**config.mk**
```make
export PLATFORM = ihp-sg13g2
export DESIGN_NAME = rx_fifo_sync
export DESIGN_NICKNAME = d
export VERILOG_FILES = /design/src/rtl/rx_fifo_sync.sv
export SDC_FILE = /design/constraint.sdc
export NUM_CORES = 1
export LEC_CHECK = 0
export ABC_AREA = 1
export BUFFER_PORTS_ARGS = -buffer_cell sg13g2_buf_4
export CAP_MARGIN = 40
export CORE_ASPECT_RATIO = 0.5
export CORE_UTILIZATION = 50
export CTS_CLUSTER_SIZE = 8
export DETAILED_ROUTE_END_ITERATION = 7
export PLACE_DENSITY = 0.7
export SETUP_SLACK_MARGIN = 0.1
export SLEW_MARGIN = 20
export SYNTH_ARGS = -nofsm -noshare
export SYNTH_HDL_FRONTEND = slang
export SYNTH_SLANG_ARGS = --single-unit
export TNS_END_PERCENT = 30
```
**constraint.sdc**
```tcl
create_clock -name clk -period 1.9 [get_ports clk]
set_clock_uncertainty 0.1 [all_clocks]
set_input_delay 0 -clock clk [delete_from_list [all_inputs] [get_ports clk]]
set_output_delay 0 -clock clk [all_outputs]
set_load 0.01 [all_outputs]
```
**src/rtl/rx_fifo_sync.sv**
```systemverilog
// Receive FIFO between the UART receiver and the host reader: circular buffer with
// exact full/empty, fill threshold, sticky overflow, flush, occupancy count and BIST freeze.
module rx_fifo_sync #(
    parameter int unsigned DATA_BITS  = 8,
    parameter int unsigned FIFO_WIDTH = 4
) (
    input  logic                  clk,
    input  logic                  rst,
    input  logic [DATA_BITS-1:0]  Rx_Data,
    input  logic                  Data_Rdy,
    input  logic                  Pop_Data,
    input  logic                  Flush,
    input  logic                  BIST_Mode,
    input  logic [FIFO_WIDTH:0]   Thresh,
    output logic [DATA_BITS-1:0]  Data_Out,
    output logic                  Data_Valid,
    output logic                  FIFO_Empty,
    output logic                  FIFO_Full,
    output logic                  FIFO_Thresh,
    output logic                  FIFO_Overflow,
    output logic [FIFO_WIDTH:0]   Count
);

    localparam int unsigned DEPTH = 1 << FIFO_WIDTH;
    localparam int unsigned CW    = FIFO_WIDTH + 1;

    logic [DATA_BITS-1:0]  mem [DEPTH];
    logic [FIFO_WIDTH-1:0] wptr;
    logic [FIFO_WIDTH-1:0] rptr;

    logic          active;
    logic          flush_ok;
    logic          pop_ok;
    logic          push_ok;
    logic          push_drop;
    logic [CW-1:0] count_nxt;

    // Request qualification; BIST freezes everything, flush shadows push/pop.
    always_comb begin
        active    = !BIST_Mode;
        flush_ok  = active && Flush;
        pop_ok    = active && !Flush && Pop_Data && (Count != '0);
        push_ok   = active && !Flush && Data_Rdy && ((Count != CW'(DEPTH)) || pop_ok);
        push_drop = active && !Flush && Data_Rdy && !push_ok;
        count_nxt = Count;
        if (flush_ok) begin
            count_nxt = '0;
        end else if (push_ok && !pop_ok) begin
            count_nxt = Count + CW'(1);
        end else if (pop_ok && !push_ok) begin
            count_nxt = Count - CW'(1);
        end
    end

    // Storage array carries no reset; contents are meaningless until written.
    always_ff @(posedge clk) begin
        if (push_ok) begin
            mem[wptr] <= Rx_Data;
        end
    end

    // Pointers, count, read data and flags registered from the post-edge count.
    always_ff @(posedge clk or posedge rst) begin
        if (rst) begin
            wptr          <= '0;
            rptr          <= '0;
            Count         <= '0;
            Data_Out      <= '0;
            Data_Valid    <= 1'b0;
            FIFO_Empty    <= 1'b1;
            FIFO_Full     <= 1'b0;
            FIFO_Thresh   <= 1'b0;
            FIFO_Overflow <= 1'b0;
        end else begin
            Count       <= count_nxt;
            Data_Valid  <= pop_ok;
            FIFO_Empty  <= (count_nxt == '0);
            FIFO_Full   <= (count_nxt == CW'(DEPTH));
            FIFO_Thresh <= (Thresh != '0) && (count_nxt >= Thresh);
            if (flush_ok) begin
                wptr          <= '0;
                rptr          <= '0;
                Data_Out      <= '0;
                FIFO_Overflow <= 1'b0;
            end else begin
                if (push_ok) begin
                    wptr <= wptr + FIFO_WIDTH'(1);
                end
                if (pop_ok) begin
                    rptr          <= rptr + FIFO_WIDTH'(1);
                    Data_Out      <= mem[rptr];
                    FIFO_Overflow <= 1'b0;
                end else if (push_drop) begin
                    FIFO_Overflow <= 1'b1;
                end
            end
        end
    end

endmodule

```
; Word level (Yosys, flattened, before mapping)
; Memories as Yosys holds them, arrays and structs flattened.
; Cells that the tools add are included.
[totals]
ff_bits = 26
output_inout_bits = 18
n_memories = 1
ram_bits = 128
[op_classes]
n_eq_ne = 2
n_reduce_logical = 21
order_cmp = 1
add_sub_neg = 4
n_mux = 14
[memory_table]
columns = memory, depth, word_bits, rd, rd_clocked_by_memory_dff, wr, line_no
row1 = mem, 16, 8, 1, 0, 1, 27  ; logic [DATA_BITS-1:0] mem [DEPTH];
[op_table]
columns = cell, n
row1 = 4-bit 2-to-1 mux, 4
row2 = 8-bit 2-to-1 mux, 2
row3 = 5-bit 2-to-1 mux, 3
row4 = 1-bit logical AND, 10
row5 = 5-bit nonzero test, 2
row6 = "4-bit by 1-bit adder with 4-bit output, second input constant", 2
row7 = "5-bit by 1-bit adder with 5-bit output, second input constant", 1
row8 = "5-bit == test, second input constant", 1
row9 = 5-bit greater-or-equal comparator, 1
row10 = 5-bit zero test, 1
row11 = 1-bit 2-to-1 mux, 5
row12 = "5-bit != test, second input constant", 1
row13 = "5-bit by 1-bit subtractor with 5-bit output, second input constant", 1
row14 = 1-bit zero test, 4
row15 = 2-bit nonzero test, 2
row16 = 3-bit nonzero test, 1
row17 = 1-bit logical OR, 1

; Logic depth before layout (Yosys ltp)
; Gate-level depths: netlist (run 1).
[logic_depth]
word_depth = 13
depth_mapped = 15
ltp_nobuf = 14

; Worst setup path before layout (run 1)
; Ideal clock, no wire load.
[synth_timing]
kind = reg2reg
from = reg Count[0]
to = reg FIFO_Thresh
setup_ns = 0.122
period_less_slack_ns = 1.278
t_required_ns = 1.678
arrival_ns = 1.056
path_stages_with_launch = 15
slack_ns = 0.622
n_path_buf = 1
path_cell_list = dfrbpq_1 > nor2_2 > nand3b_1 > nand2_1 > buf_8 > nand2_2 > nand2_1 > nand2_1 > nand2_2 > nand2_2 > nand2_1 > nand2_1 > nand2_2 > nand2_2 > a21oi_2
[synth_via]
elab_chain_cells = 11
elab_cells_between_ends = 16
[synth_rtl]
columns = item, line_no
row1 = start: declaration, 21  ; output logic [FIFO_WIDTH:0] Count
row2 = start signal: assignment, 75  ; Count <= count_nxt;
row3 = "parallel branches: the longest is 7 deep, another holds 5-bit by 1-bit subtractor with 5-bit output", n/a
row4 = 5-bit 2-to-1 mux *, 48  ; end else if (push_ok && !pop_ok) begin
row5 = 5-bit 2-to-1 mux *, 46  ; if (flush_ok) begin
row6 = 5-bit greater-or-equal comparator *, 79  ; FIFO_Thresh <= (Thresh != '0) && (count_nxt >= Thresh);
row7 = 1-bit logical AND *, 79
row8 = end signal: assignment, 79
row9 = end: declaration, 19  ; output logic FIFO_Thresh,
; Every way passes the cells marked *.
; A chain may end at the register's enable or synchronous reset.

; Worst setup path after layout (run 1)
[layout_timing]
from = reg rptr[1]
to = reg Data_Out[6]
[layout_via]
elab_chain_cells = 3
[layout_rtl]
columns = item, line_no
row1 = start: declaration, 29  ; logic [FIFO_WIDTH-1:0] rptr;
row2 = start signal: assignment, 90  ; rptr <= rptr + FIFO_WIDTH'(1);
row3 = memory read 16 x 8 bit, n/a
row4 = 8-bit 2-to-1 mux, 89  ; if (pop_ok) begin
row5 = 8-bit 2-to-1 mux, 80  ; if (flush_ok) begin
row6 = end signal: assignment, 91  ; Data_Out <= mem[rptr];
row7 = end: declaration, 15  ; output logic [DATA_BITS-1:0] Data_Out,
; Every way passes these cells. The select of a mux whose other input is x is not followed.

==> results of run 1 <==
[Yosys cell counts, types with 2 or more instances]
cell type,instances
nand2_1,162
nor2b_2,2
nor3_1,11
buf_1,27
buf_2,5
and2_1,2
a21oi_1,33
nand3b_1,2
inv_2,4
o21ai_1,146
a221oi_1,5
nor2_2,9
dfrbpq_1,154
nor2b_1,4
buf_4,16
nor3_2,5
nand2b_1,62
a22oi_1,11
nor2_1,22
nand3_1,78
inv_1,30
nand2_2,26
[flip-flops by register name (all words and copies together), names as in the netlist]
register       flops
mem              128
Count              5
FIFO_Overflow      1
Data_Valid         1
Data_Out           8
FIFO_Empty         1
rptr               4
FIFO_Thresh        1
FIFO_Full          1
wptr               4
[stage by stage]
step | hold WS (ns) | cells
floorplan | 0.0364 | 950
global placement | 0.116 | 1024
detailed placement | 0.117 | 1024
CTS | 0.106 | 1099
global route | 0.111 | 1105
finish | 0.123 | 1105
[power groups by stage]
| stage | clock (mW) | sequential [mW] | combinational (mW) |
|---|---|---|---|
| after floorplan | 0 | 4.84 | 0.586 |
| after global placement | 0 | 4.86 | 0.937 |
| after detailed placement | 0 | 4.87 | 0.944 |
| after CTS | 3.65 | 4.83 | 0.978 |
| after global routing | 3.82 | 4.85 | 1.10 |
| final | 3.65 | 4.83 | 0.991 |
[repair_timing]
action                                 CTS  global route
endpoints found under the hold margin   76             0
hold buffers                            20             0
resized for setup                        0             3
setup buffers                            0             7
setup endpoints to repair                0            77
[layer usage]
layer   vias up  track usage
Metal4        0      0.00136
Metal1     3309            -
Metal5        -            0
Metal2     2943        0.221
Metal3      156        0.174
[final timing paths]
kind / endpoint / slack [ns] / cells after the start
setup / recovery: Data_Out[6] / 0.32 / 9
hold / removal: FIFO_Thresh / 0.12 / 4
setup reg to reg: Data_Out[6] / 0.32 / 9
hold reg to reg: mem[8][7] / 0.19 / 2
max in group asynchronous: FIFO_Full / 1.10 / 4
min in group asynchronous: Data_Out[1] / 0.27 / 3
[cell families (layout without fill, tap and decap cells)]
kind of cell	after synthesis	after routing	synth area share
and+or+nand+nor	387	387	0.246
AOI/OAI and AO/OA	196	196	0.137
DFF	154	154	0.563
buffers and inverters	85	240	0.0536
other	1	128	0.000542
[cell usage in the layout, fill, tap and decap left out, drive strengths merged]
cell type	synthesis	layout
nand3b	2	2
dfrbpq	154	154
nand3	78	78
a21oi	34	34
dlygate4sd3	0	19
a221oi	5	5
and3	1	1
and2	2	2
nor4	1	1
nand2	188	188
inv	36	42
nor2	31	31
nor2b	6	6
tiehi	1	128
o21ai	146	146
nand2b	62	62
buf	49	179
nor3	16	16
a22oi	11	11
[area by class of cell]
| type | count | area, um^2 | share of cell area |
|---|---|---|---|
| inverter | 36 | 221 | 0.0131 |
| clock inverter | 6 | 32.7 | 0.00193 |
| clock buffer | 49 | 1500 | 0.0889 |
| multi-input combinational | 583 | 5130 | 0.303 |
| sequential | 154 | 7540 | 0.446 |
| timing repair buffer | 149 | 1570 | 0.0926 |
| tie | 128 | 929 | 0.0549 |
[worst min-delay path, cell delays in order]
cell	delay (ns)
dlygate4sd3_1	0.36
buf_4	0.08
a21oi_1	0.09
a21oi_2	0.03
==> summary.md, run 1 <==
| Metric | Value |
|---|---|
| Top routing layer in use | Metal4 |
| Sw frac | 0.194 |
| Delay-heaviest family, CP | buffers and inverters |
| CTS clk-pin slew, worst paths | 0.03 ns |
| Leak | 689 nW |
| Metal4 routed WL | ~790 um |
| Synthesized area per cell | roughly 16 um^2 |
| Buffers & Inverters on Critical Path | 3 |
| Tap cells | 0 |
| Area delta synth->final | 26.3% |
| FILL cells | 1,318 |
| Final TNS setup | 0 ns |
| CTS sink count | between 150 and 200 |
| Vias in the first global route | roughly 6,400 |
| Max IR drop VDD | 9.57 mV |
| GRT Total Usage | 0.0977 |
| # IOs | 37 |
| Worst Min Path Start | Thresh[4] |
| Die H | around 150 um |
| Status | finished with violations |
| Slew margin rel. | 0.822 |
| Cell count after synthesis | 823 |
| Placeable Area | ~26,000 um^2 |
| Crit path launch | rptr[1] |
| Port Buffers | 36 |
| Sequential fraction of design power | 0.510 |
| Initial Util | 0.512 |
| Post-synth top area share | 0.563 |
| Synth area leader | dfrbpq_1 |
| H-tree depth | 5 |
| Max-fanout violation count | 1 |
| Diodes inserted | 0 |
| Num rows | 30 |
| Hold Fails Final Rpt | 0 |
| Routed length on Metal2 | around 14,000 um |
| Post-DR wirelength/cell | 26.3 um |
| Die Span X | between 200 and 300 um |
| Final GP Congestion | around 0.5 |
| Placed Area | 15,000 um^2 |
| Final Util | 0.647 |
| First-pass GRT wire length | approximately 44,000 um |
| Max Cap Viol | 0 |
| Share of cells above drive strength 1 | 0.130 |
| Clk network pwr share | 0.385 |
| HPWL Detailed | between 20,000 and 25,000 um |
| Post-route ant nets | 0 |
| # setup viols final | 0 |
| Setup slack at placement | ~0.37 ns |
| Drt total wl | ~29,000 um |
| Power Total | ~9.5 mW |
| Worst-Skew Late Latency | approximately 0.37 ns |
| Initial DRC count | between 300 and 400 |
| Worst setup path category | flop to flop |
| Ys Warns | 1 |
| Post-Syn Area | about 13,000 um^2 |
| Number of distinct library cells after synthesis | 29 |
| Pint | around 7.6 mW |
| RSZ-0062 raised after global routing | false |
| Pre-antenna DRT Iters | 4 |
| Metal3 WL | ~15,000 um |
| Max stage delay on crit path | 0.21 ns |
| Num CTS Buffers | 49 |
| Area contributors post-synth | dfrbpq_1 56%, o21ai_1 9.9%, nand2_1 8.8%, nand3_1 5.3%, nand2b_1 4.2% |
| # nets final | between 1,000 and 1,500 |
| Final slew viol count | 0 |
| Failing checks | max-fanout violations |
| Root Driver | buf_8 |
| CP endpoint kind | flop |
| CP max FO | 8 |
| Startpoint types | flop |
| Critical path cell sequence | inv_1 -> nor2_1 -> buf_2 -> buf_2 -> a221oi_1 -> o21ai_1 -> nand3_1 -> and2_1 -> o21ai_1 |
| Critical path arrival | approximately 1.7 ns |
| Switching Power | between 1.5 and 2 mW |
| Die ar. | 40,200 um^2 |
| Register bit total from synthesis | between 150 and 200 |
| Final worst-path cycle share | 0.833 |
| WP data required | just over 2 ns |
| Final setup margin | between 0.3 and 0.4 ns |
| DRC | 0 |
| Final Cell Area | roughly 17,000 um^2 |
| Worst path slowest cell | dfrbpq_1 |
| Largest net degree at the start of global routing | 17 |
| Vias per cell | 5.80 |
| Max Clk Rate | around 630 MHz |
| Grt ovf | 0 |
| Logic pwr share | 0.105 |
| Hold WC Path Type | primary input to flop |
| Vias | 6,408 |
| Top FF cell, synth | dfrbpq_1 |
| PD cells | 559 nW/um^2 |
| Register area share after synthesis | 0.563 |
| CTS tree | done |
| Initial antenna violation count | 0 |
| Maximum clock path buffer count | 3 |
| Crit path time final | 1.58 ns |
| Worst-Margin Slew | about 0.45 ns |
| FF-to-FF Start | rptr[1] |
Note: power is estimated with default switching activity, not from simulation.
==> run 2, diff against run 1 <==
Settings changed: PLACE_DENSITY 0.7 to 0.72.
Clock period 1.9 ns to 1.39 ns, I/O delays scaled along.
==> run 2 against run 1 <==
  * The run still ends with max-fanout violations unresolved
  * First-iteration DRC count rose by 41%
  * Sequential power rose by 37%
  * Via count rose by 5.5%
  * Worst hold slack improved by 0.0078 ns
  * Cell area rose by 7.4%
  * Die area did not move
  * Register-to-register slack got worse by 0.31 ns
  * Sequential share of layout area fell by 3.0 points
  * Worst setup slack got worse by 0.31 ns
  * Global-route usage rose by 0.25 points
  * Highest routed layer is now Metal5
==> summary.md, run 2 (synthesis gave the netlist of run 1 again) <==
| Metric | Value |
|---|---|
| Status | finished with violations (unchanged) |
| Failing checks | max-fanout violations (unchanged) |
| Worst reg2reg path endpoint | mem[11][4] (was Data_Out[6]) |
| FF-to-FF Start | Count[3] (was rptr[1]) |
| Crit path launch | Count[3] (was rptr[1]) |
| GRT Total Usage | 0.100 (was 0.0977) |
| Fin Hold WS | 0.131 ns (was 0.123 ns) |
| Placeable Area | 26,200 um^2 (unchanged) |
| R2R depth | 11 (was 9) |
| Tap cells | 0 (unchanged) |
| Hold-critical path depth | 4 (unchanged) |
| Delay-heaviest family, CP | simple AND/OR/NAND/NOR gates (was buffers and inverters) |
| Initial antenna violation count | 0 (unchanged) |
| Sw frac | 0.195 (was 0.194) |
| Max Clk Rate | 725 MHz (was 632 MHz) |
| Final Non-Filler Cells | 1,159 (was 1,105) |
| Final TNS setup | 0 ns (unchanged) |
| Sequential fraction of design power | 0.505 (was 0.510) |
| Routed length on Metal2 | 15,000 um (was 13,600 um) |
| Post-route ant nets | 0 (unchanged) |
| Commonest non-fill, non-tap cell in the layout | dfrbpq_1 (was nand2_1) |
| Area delta synth->final | 35.7% (was 26.3%) |
| CP endpoint kind | flop (unchanged) |
| Placed Area | 15,400 um^2 (was 15,000 um^2) |
| Final setup margin | 0.0108 ns (was 0.317 ns) |
| Max Cap Viol | 0 (unchanged) |
| Hold WC Path Type | primary input to flop (unchanged) |
| Worst-Skew Late Latency | 0.37 ns (about the same) |
| Critical path cell sequence | nor2_2 -> nand3_1 -> nor2b_2 -> nor2b_2 -> inv_4 -> nor3_2 -> buf_1 -> nand2_2 -> buf_8 -> buf_2 -> o21ai_1 (was inv_1 -> nor2_1 -> buf_2 -> buf_2 -> a221oi_1 -> o21ai_1 -> nand3_1 -> and2_1 -> o21ai_1) |
| Pre-antenna DRT Iters | 4 (unchanged) |
| Buffers & Inverters on Critical Path | 4 (was 3) |
| Final slew viol count | 0 (unchanged) |
| Worst path slowest cell | dfrbpq_2 (was dfrbpq_1) |
| Slew margin rel. | 0.883 (was 0.822) |
| Port Buffers | 36 (unchanged) |
| Final worst-path cycle share | 0.992 (was 0.833) |
| Num CTS Buffers | 49 (unchanged) |
| CTS tree | done (unchanged) |
| CTS sink count | 154 (unchanged) |
| Root Driver | buf_8 (unchanged) |
| Vias | 6,763 (was 6,408) |
| Crit path time final | 1.38 ns (was 1.58 ns) |
| WP data required | 1.52 ns (was 2.03 ns) |
| FILL cells | 1,179 (was 1,318) |
| # IOs | 37 (unchanged) |
| Logic pwr share | 0.114 (was 0.105) |
| Hold EP | FIFO_Thresh (unchanged) |
| Max reg flops | 128 (unchanged) |
| Worst setup path category | flop to flop (unchanged) |
| Post-DR wirelength/cell | 26.1 um (was 26.3 um) |
| Vias in the first global route | 6,781 (was 6,407) |
| Final GP Congestion | 0.539 (was 0.503) |
| Worst-Margin Slew | 0.293 ns (was 0.446 ns) |
| First-pass GRT wire length | 46,400 um (was 44,500 um) |
| Max stage delay on crit path | 0.19 ns (was 0.21 ns) |
| Critical path arrival | 1.51 ns (was 1.72 ns) |
| Drt total wl | 30,200 um (was 29,100 um) |
| Max IR drop VDD | 23.1 mV (was 9.57 mV) |
| Share of cells above drive strength 1 | 0.212 (was 0.130) |
| Final Cell Area | 18,200 um^2 (was 16,900 um^2) |
| Flop2flop setup slack | 0.01 ns (was 0.32 ns) |
| HPWL Detailed | 21,600 um (was 21,800 um) |
| Grt ovf | 0 (unchanged) |
| CTS clk-pin slew, worst paths | 0.02 ns (was 0.03 ns) |
| Initial DRC count | 523 (was 372) |
| PD cells | 719 nW/um^2 (was 559 nW/um^2) |
| H-tree depth | 5 (unchanged) |
| Max-fanout violation count | 1 (unchanged) |
| Most used cell, CP | nor2b_2 |
| Die Span X | 266 um (unchanged) |
| Diodes inserted | 0 (unchanged) |
| Worst Min Path Start | Thresh[4] (unchanged) |
| Vias per cell | 5.84 (was 5.80) |
| Leak | 647 nW (was 689 nW) |
| Die H | 151 um (unchanged) |
| Maximum clock path buffer count | 3 (unchanged) |
| Setup slack at placement | 0.00238 ns (was 0.367 ns) |
| Clk network pwr share | 0.381 (was 0.385) |
| Placed cell count | 1,052 (was 1,024) |
| CP max FO | 6 (was 8) |
| DRC | 0 (unchanged) |
| Register area | 7550 um^2 (was 7540 um^2) |
| Final Util | 0.694 (was 0.647) |
| RSZ-0062 raised after global routing | true (was false) |
| Metal4 routed WL | 1010 um (was 791 um) |
| Num rows | 30 (unchanged) |
| Most frequent cells in the layout | 150 x dfrbpq_1, 146 x o21ai_1, 145 x nand2_1, 128 x tiehi, 78 x nand3_1 (was 162 x nand2_1, 154 x dfrbpq_1, 146 x o21ai_1, 128 x tiehi, 84 x buf_1) |
| Power Total | 13.1 mW (was 9.47 mW) |
| # setup viols final | 0 (unchanged) |
| Pint | 10.5 mW (was 7.63 mW) |
| Largest net degree at the start of global routing | 17 (unchanged) |
| Hold Fails Final Rpt | 0 (unchanged) |
| Largest Register | mem (unchanged) |
| Die ar. | 40,200 um^2 (unchanged) |
| Multi-input logic area | 5230 um^2 (was 5130 um^2) |
| Startpoint types | flop (unchanged) |
| Metal3 WL | 14,200 um (was 14,700 um) |
| Switching Power | 2.54 mW (was 1.84 mW) |
| Top flop regs | mem (128), Data_Out (8), Count (5) (unchanged) |
| Initial Util | 0.512 (unchanged) |
| # nets final | 1,174 (was 1,120) |
## run 2: worst max path at each step
stage          depth (start not counted)           to  slack (ns)
6_report                              11   mem[11][4]        0.01
5_1_grt                               11   mem[11][0]       -0.09
4_1_cts                               10    mem[1][7]        0.03
3_5_place_dp                           8  Data_Out[4]       0.002
3_3_place_gp                           8  Data_Out[2]        0.03
2_1_floorplan                         14  FIFO_Thresh        0.11
## run 2: power by group through the flow
| stage | Sequential, mW | Combinational [mW] | Clock [mW] |
|---|---|---|---|
| 6_report | 6.61 | 1.49 | 4.98 |
| 5_1_grt | 6.62 | 1.64 | 5.21 |
| 4_1_cts | 6.60 | 1.41 | 4.98 |
| 3_5_place_dp | 6.64 | 1.34 | 0 |
| 3_3_place_gp | 6.63 | 1.32 | 0 |
| 2_1_floorplan | 6.61 | 0.801 | 0 |
## run 2: per-layer routing
layer | track usage | share of wire
Metal2 | 0.241 | 0.49
Metal3 | 0.167 | 0.47
Metal4 | 0.00102 | 0.033
Metal5 | 0.00102 | 0.0036
## run 2: worst register-to-register path, stage delays in order (launching register included)
cell and delay [ns]:
dfrbpq_2 0.19, nor2_2 0.05, nand3_1 0.06, nor2b_2 0.04, nor2b_2 0.14, inv_4 0.06
nor3_2 0.15, buf_1 0.12, nand2_2 0.07, buf_8 0.10, buf_2 0.08, o21ai_1 0.09
## run 2: repair_timing
| item | 4_1_cts | 5_1_grt |
|---|---|---|
| endpoints found under the hold margin | 86 | 0 |
| pin swaps | 16 | 31 |
| hold buffers | 22 | 0 |
| setup buffers | 18 | 12 |
| setup endpoints to repair | 130 | 144 |
| resized for setup | 43 | 74 |
## run 2: final cells by class
type / instances / share of cell area
Multi-Input combinational cell: 583 / 0.288
Clock inverter: 6 / 0.00180
Tie cell: 128 / 0.0511
Clock buffer: 49 / 0.0827
Timing Repair Buffer: 203 / 0.148
Sequential cell: 154 / 0.415
Inverter: 36 / 0.0130
==> run 3, diff against run 2 <==
Settings changed: BUFFER_PORTS_ARGS -buffer_cell sg13g2_buf_4 to -buffer_cell sg13g2_buf_2.
==> run 3 against run 2 <==
  * The flow finishes with violations (negative hold slack, max-fanout violations, negative setup slack)
  * Cell area fell by 2.2%
  * Worst setup slack worse by 0.031 ns
  * First-iteration DRC count fell by 38%
  * Final cell count up 0.26%
  * Total power decreased by 1.1%
  * Via count decreased by 2.6%
  * Routed wire length is 4.0% lower
  * Largest cell class unchanged
==> summary.md, run 3 (synthesis gave the netlist of run 1 again) <==
| Metric | Value |
|---|---|
| Hold WC Path Type | primary input to flop (unchanged) |
| Post-DR wirelength/cell | 25.0 um (was 26.1 um) |
| Leak | 649 nW (was 647 nW) |
| CTS sink count | 154 (unchanged) |
| Drt total wl | 29,000 um (was 30,200 um) |
| Worst reg2reg path endpoint | FIFO_Thresh (was mem[11][4]) |
| Fin Hold WS | -0.0526 ns (was 0.131 ns) |
| Flop2flop setup slack | -0.02 ns (was 0.01 ns) |
| R2R depth | 13 (was 11) |
| Final setup margin | -0.0199 ns (was 0.0108 ns) |
| Vias per cell | 5.67 (was 5.84) |
| WP data required | 1.53 ns (was 1.52 ns) |
| Hold Fails Final Rpt | 4 (was 0) |
| First-pass GRT wire length | 44,900 um (was 46,400 um) |
| PD cells | 727 nW/um^2 (was 719 nW/um^2) |
| Initial DRC count | 323 (was 523) |
| Critical path arrival | 1.55 ns (was 1.51 ns) |
| Worst-Skew Late Latency | 0.36 ns (was 0.37 ns) |
| Area delta synth->final | 32.8% (was 35.7%) |
| Diodes inserted | 0 (unchanged) |
| Hold-critical path depth | 6 (was 4) |
| Commonest non-fill, non-tap cell in the layout | nand2_1 (was dfrbpq_1) |
| H-tree depth | 5 (unchanged) |
| Final slew viol count | 0 (unchanged) |
| Vias | 6,587 (was 6,763) |
| Largest Register | mem (unchanged) |
| FF-to-FF Start | Count[3] (unchanged) |
| # IOs | 37 (unchanged) |
| Initial antenna violation count | 0 (unchanged) |
| Num CTS Buffers | 49 (unchanged) |
| CTS clk-pin slew, worst paths | 0.02 ns (about the same) |
| Max Clk Rate | 709 MHz (was 725 MHz) |
| # nets final | 1,177 (was 1,174) |
| CP endpoint kind | flop (unchanged) |
| Share of cells above drive strength 1 | 0.194 (was 0.212) |
| DRC | 0 (unchanged) |
| # setup viols final | 2 (was 0) |
| Power Total | 12.9 mW (was 13.1 mW) |
| Max IR drop VDD | 15.1 mV (was 23.1 mV) |
| Pre-antenna DRT Iters | 5 (was 4) |
| Final Cell Area | 17,800 um^2 (was 18,200 um^2) |
| Vias in the first global route | 6,775 (was 6,781) |
| HPWL Detailed | 21,200 um (was 21,600 um) |
| Placeable Area | 26,200 um^2 (unchanged) |
| Largest net degree at the start of global routing | 17 (unchanged) |
| Post-route ant nets | 0 (unchanged) |
| Max reg flops | 128 (unchanged) |
| RSZ-0062 raised after global routing | true (unchanged) |
| Max-fanout violation count | 1 (unchanged) |
| Slew margin rel. | 0.897 (was 0.883) |
| Die ar. | 40,200 um^2 (unchanged) |
| Placed Area | 15,200 um^2 (was 15,400 um^2) |
| Top flop regs | mem (128), Data_Out (8), Count (5) (unchanged) |
| Hold_buf cts | 20 (was 22) |
| CP max FO | 7 (was 6) |
| Port Buffers | 36 (unchanged) |
| Hold EP | Count[0] (was FIFO_Thresh) |
| Worst setup path category | flop to flop (unchanged) |
| Worst Min Path Start | Data_Rdy (was Thresh[4]) |
| Worst-Margin Slew | 0.257 ns (was 0.293 ns) |
| Tap cells | 0 (unchanged) |
| Initial Util | 0.512 (unchanged) |
| Placed cell count | 1,055 (was 1,052) |
| CTS tree | done (unchanged) |
| Die Span X | 266 um (unchanged) |
| Crit path time final | 1.41 ns (was 1.38 ns) |
| Most frequent cells in the layout | 151 x nand2_1, 149 x dfrbpq_1, 146 x o21ai_1, 128 x tiehi, 80 x buf_1 (was 150 x dfrbpq_1, 146 x o21ai_1, 145 x nand2_1, 128 x tiehi, 78 x nand3_1) |
| Status | finished with violations (unchanged) |
| Max Cap Viol | 0 (unchanged) |
| Startpoint types | flop (unchanged) |
| Die H | 151 um (unchanged) |
| Final worst-path cycle share | 1.01 (was 0.992) |
| Failing checks | negative hold slack, max-fanout violations, negative setup slack (was max-fanout violations) |
| Final GP Congestion | 0.500 (was 0.539) |
| Num rows | 30 (unchanged) |
| Maximum clock path buffer count | 3 (unchanged) |
| GRT Total Usage | 0.0964 (was 0.100) |
| Root Driver | buf_8 (unchanged) |
| Grt ovf | 0 (unchanged) |
| Final Non-Filler Cells | 1,162 (was 1,159) |
## run 3: how the worst max path moves through the flow
stage	start	endpoint	slack, ns	depth (start not counted)
6_report	Count[3]	FIFO_Thresh	-0.02	13
3_5_place_dp	rptr[1]	Data_Out[4]	-0.02	9
3_3_place_gp	rptr[1]	Data_Out[4]	-0.009	9
4_1_cts	Count[0]	FIFO_Thresh	0.01	13
5_1_grt	Count[1]	FIFO_Thresh	-0.13	13
2_1_floorplan	Count[0]	FIFO_Thresh	0.11	14
## run 3: cell type report
class	instances	area, um^2
Timing Repair Buffer	206	2360
Clock buffer	49	1500
Sequential cell	154	7550
Fill cell	1251	8400
Inverter	36	225
Multi-Input combinational cell	583	5180
Tie cell	128	929
Clock inverter	6	32.7
## run 3: worst max-delay path, cell delays in order (launching register included)
cell and delay [ns]:
dfrbpq_2 0.18, nor2_2 0.08, nand3_1 0.15, nor2b_2 0.09
nor2b_2 0.09, nand2_2 0.10, nand2_2 0.06, nand3_1 0.05
nand2_2 0.05, nor2_2 0.12, nor2_2 0.05, nor2_2 0.05
nand2_2 0.06, a21oi_2 0.06
## run 3: power breakdown
| part | internal (mW) | switching (mW) |
|---|---|---|
| logic | 0.566 | 0.796 |
| registers | 6.47 | 0.136 |
| clock network | 3.42 | 1.54 |
| total | 10.5 | 2.47 |
## run 3: stage by stage
stage	setup slack [ns]	util	setup TNS, ns
5_1_grt	-0.130	0.679	-2.79
6_report	-0.0199	0.679	-0.0209
4_1_cts	0.0122	0.667	0
3_5_place_dp	-0.0214	0.581	-0.0214
2_1_floorplan	0.112	-	0
3_3_place_gp	-0.00896	0.581	-0.00896
## run 3: layer usage
| metal | vias to the layer above | GRT usage | wire length [um] |
|---|---|---|---|
| Metal5 | - | 0 | 30 |
| Metal2 | 2988 | 0.231 | 14500 |
| Metal1 | 3436 | - | - |
| Metal4 | 2 | 0 | 777 |
| Metal3 | 161 | 0.163 | 13700 |
## run 3: repair_timing
| action | 4_1_cts | 5_1_grt |
|---|---|---|
| gates resized for setup | 49 | 44 |
| setup buffers | 18 | 14 |
| pin swaps | 14 | 25 |
| endpoints found under the setup margin | 126 | 145 |
| hold endpoints to repair | 77 | 3 |
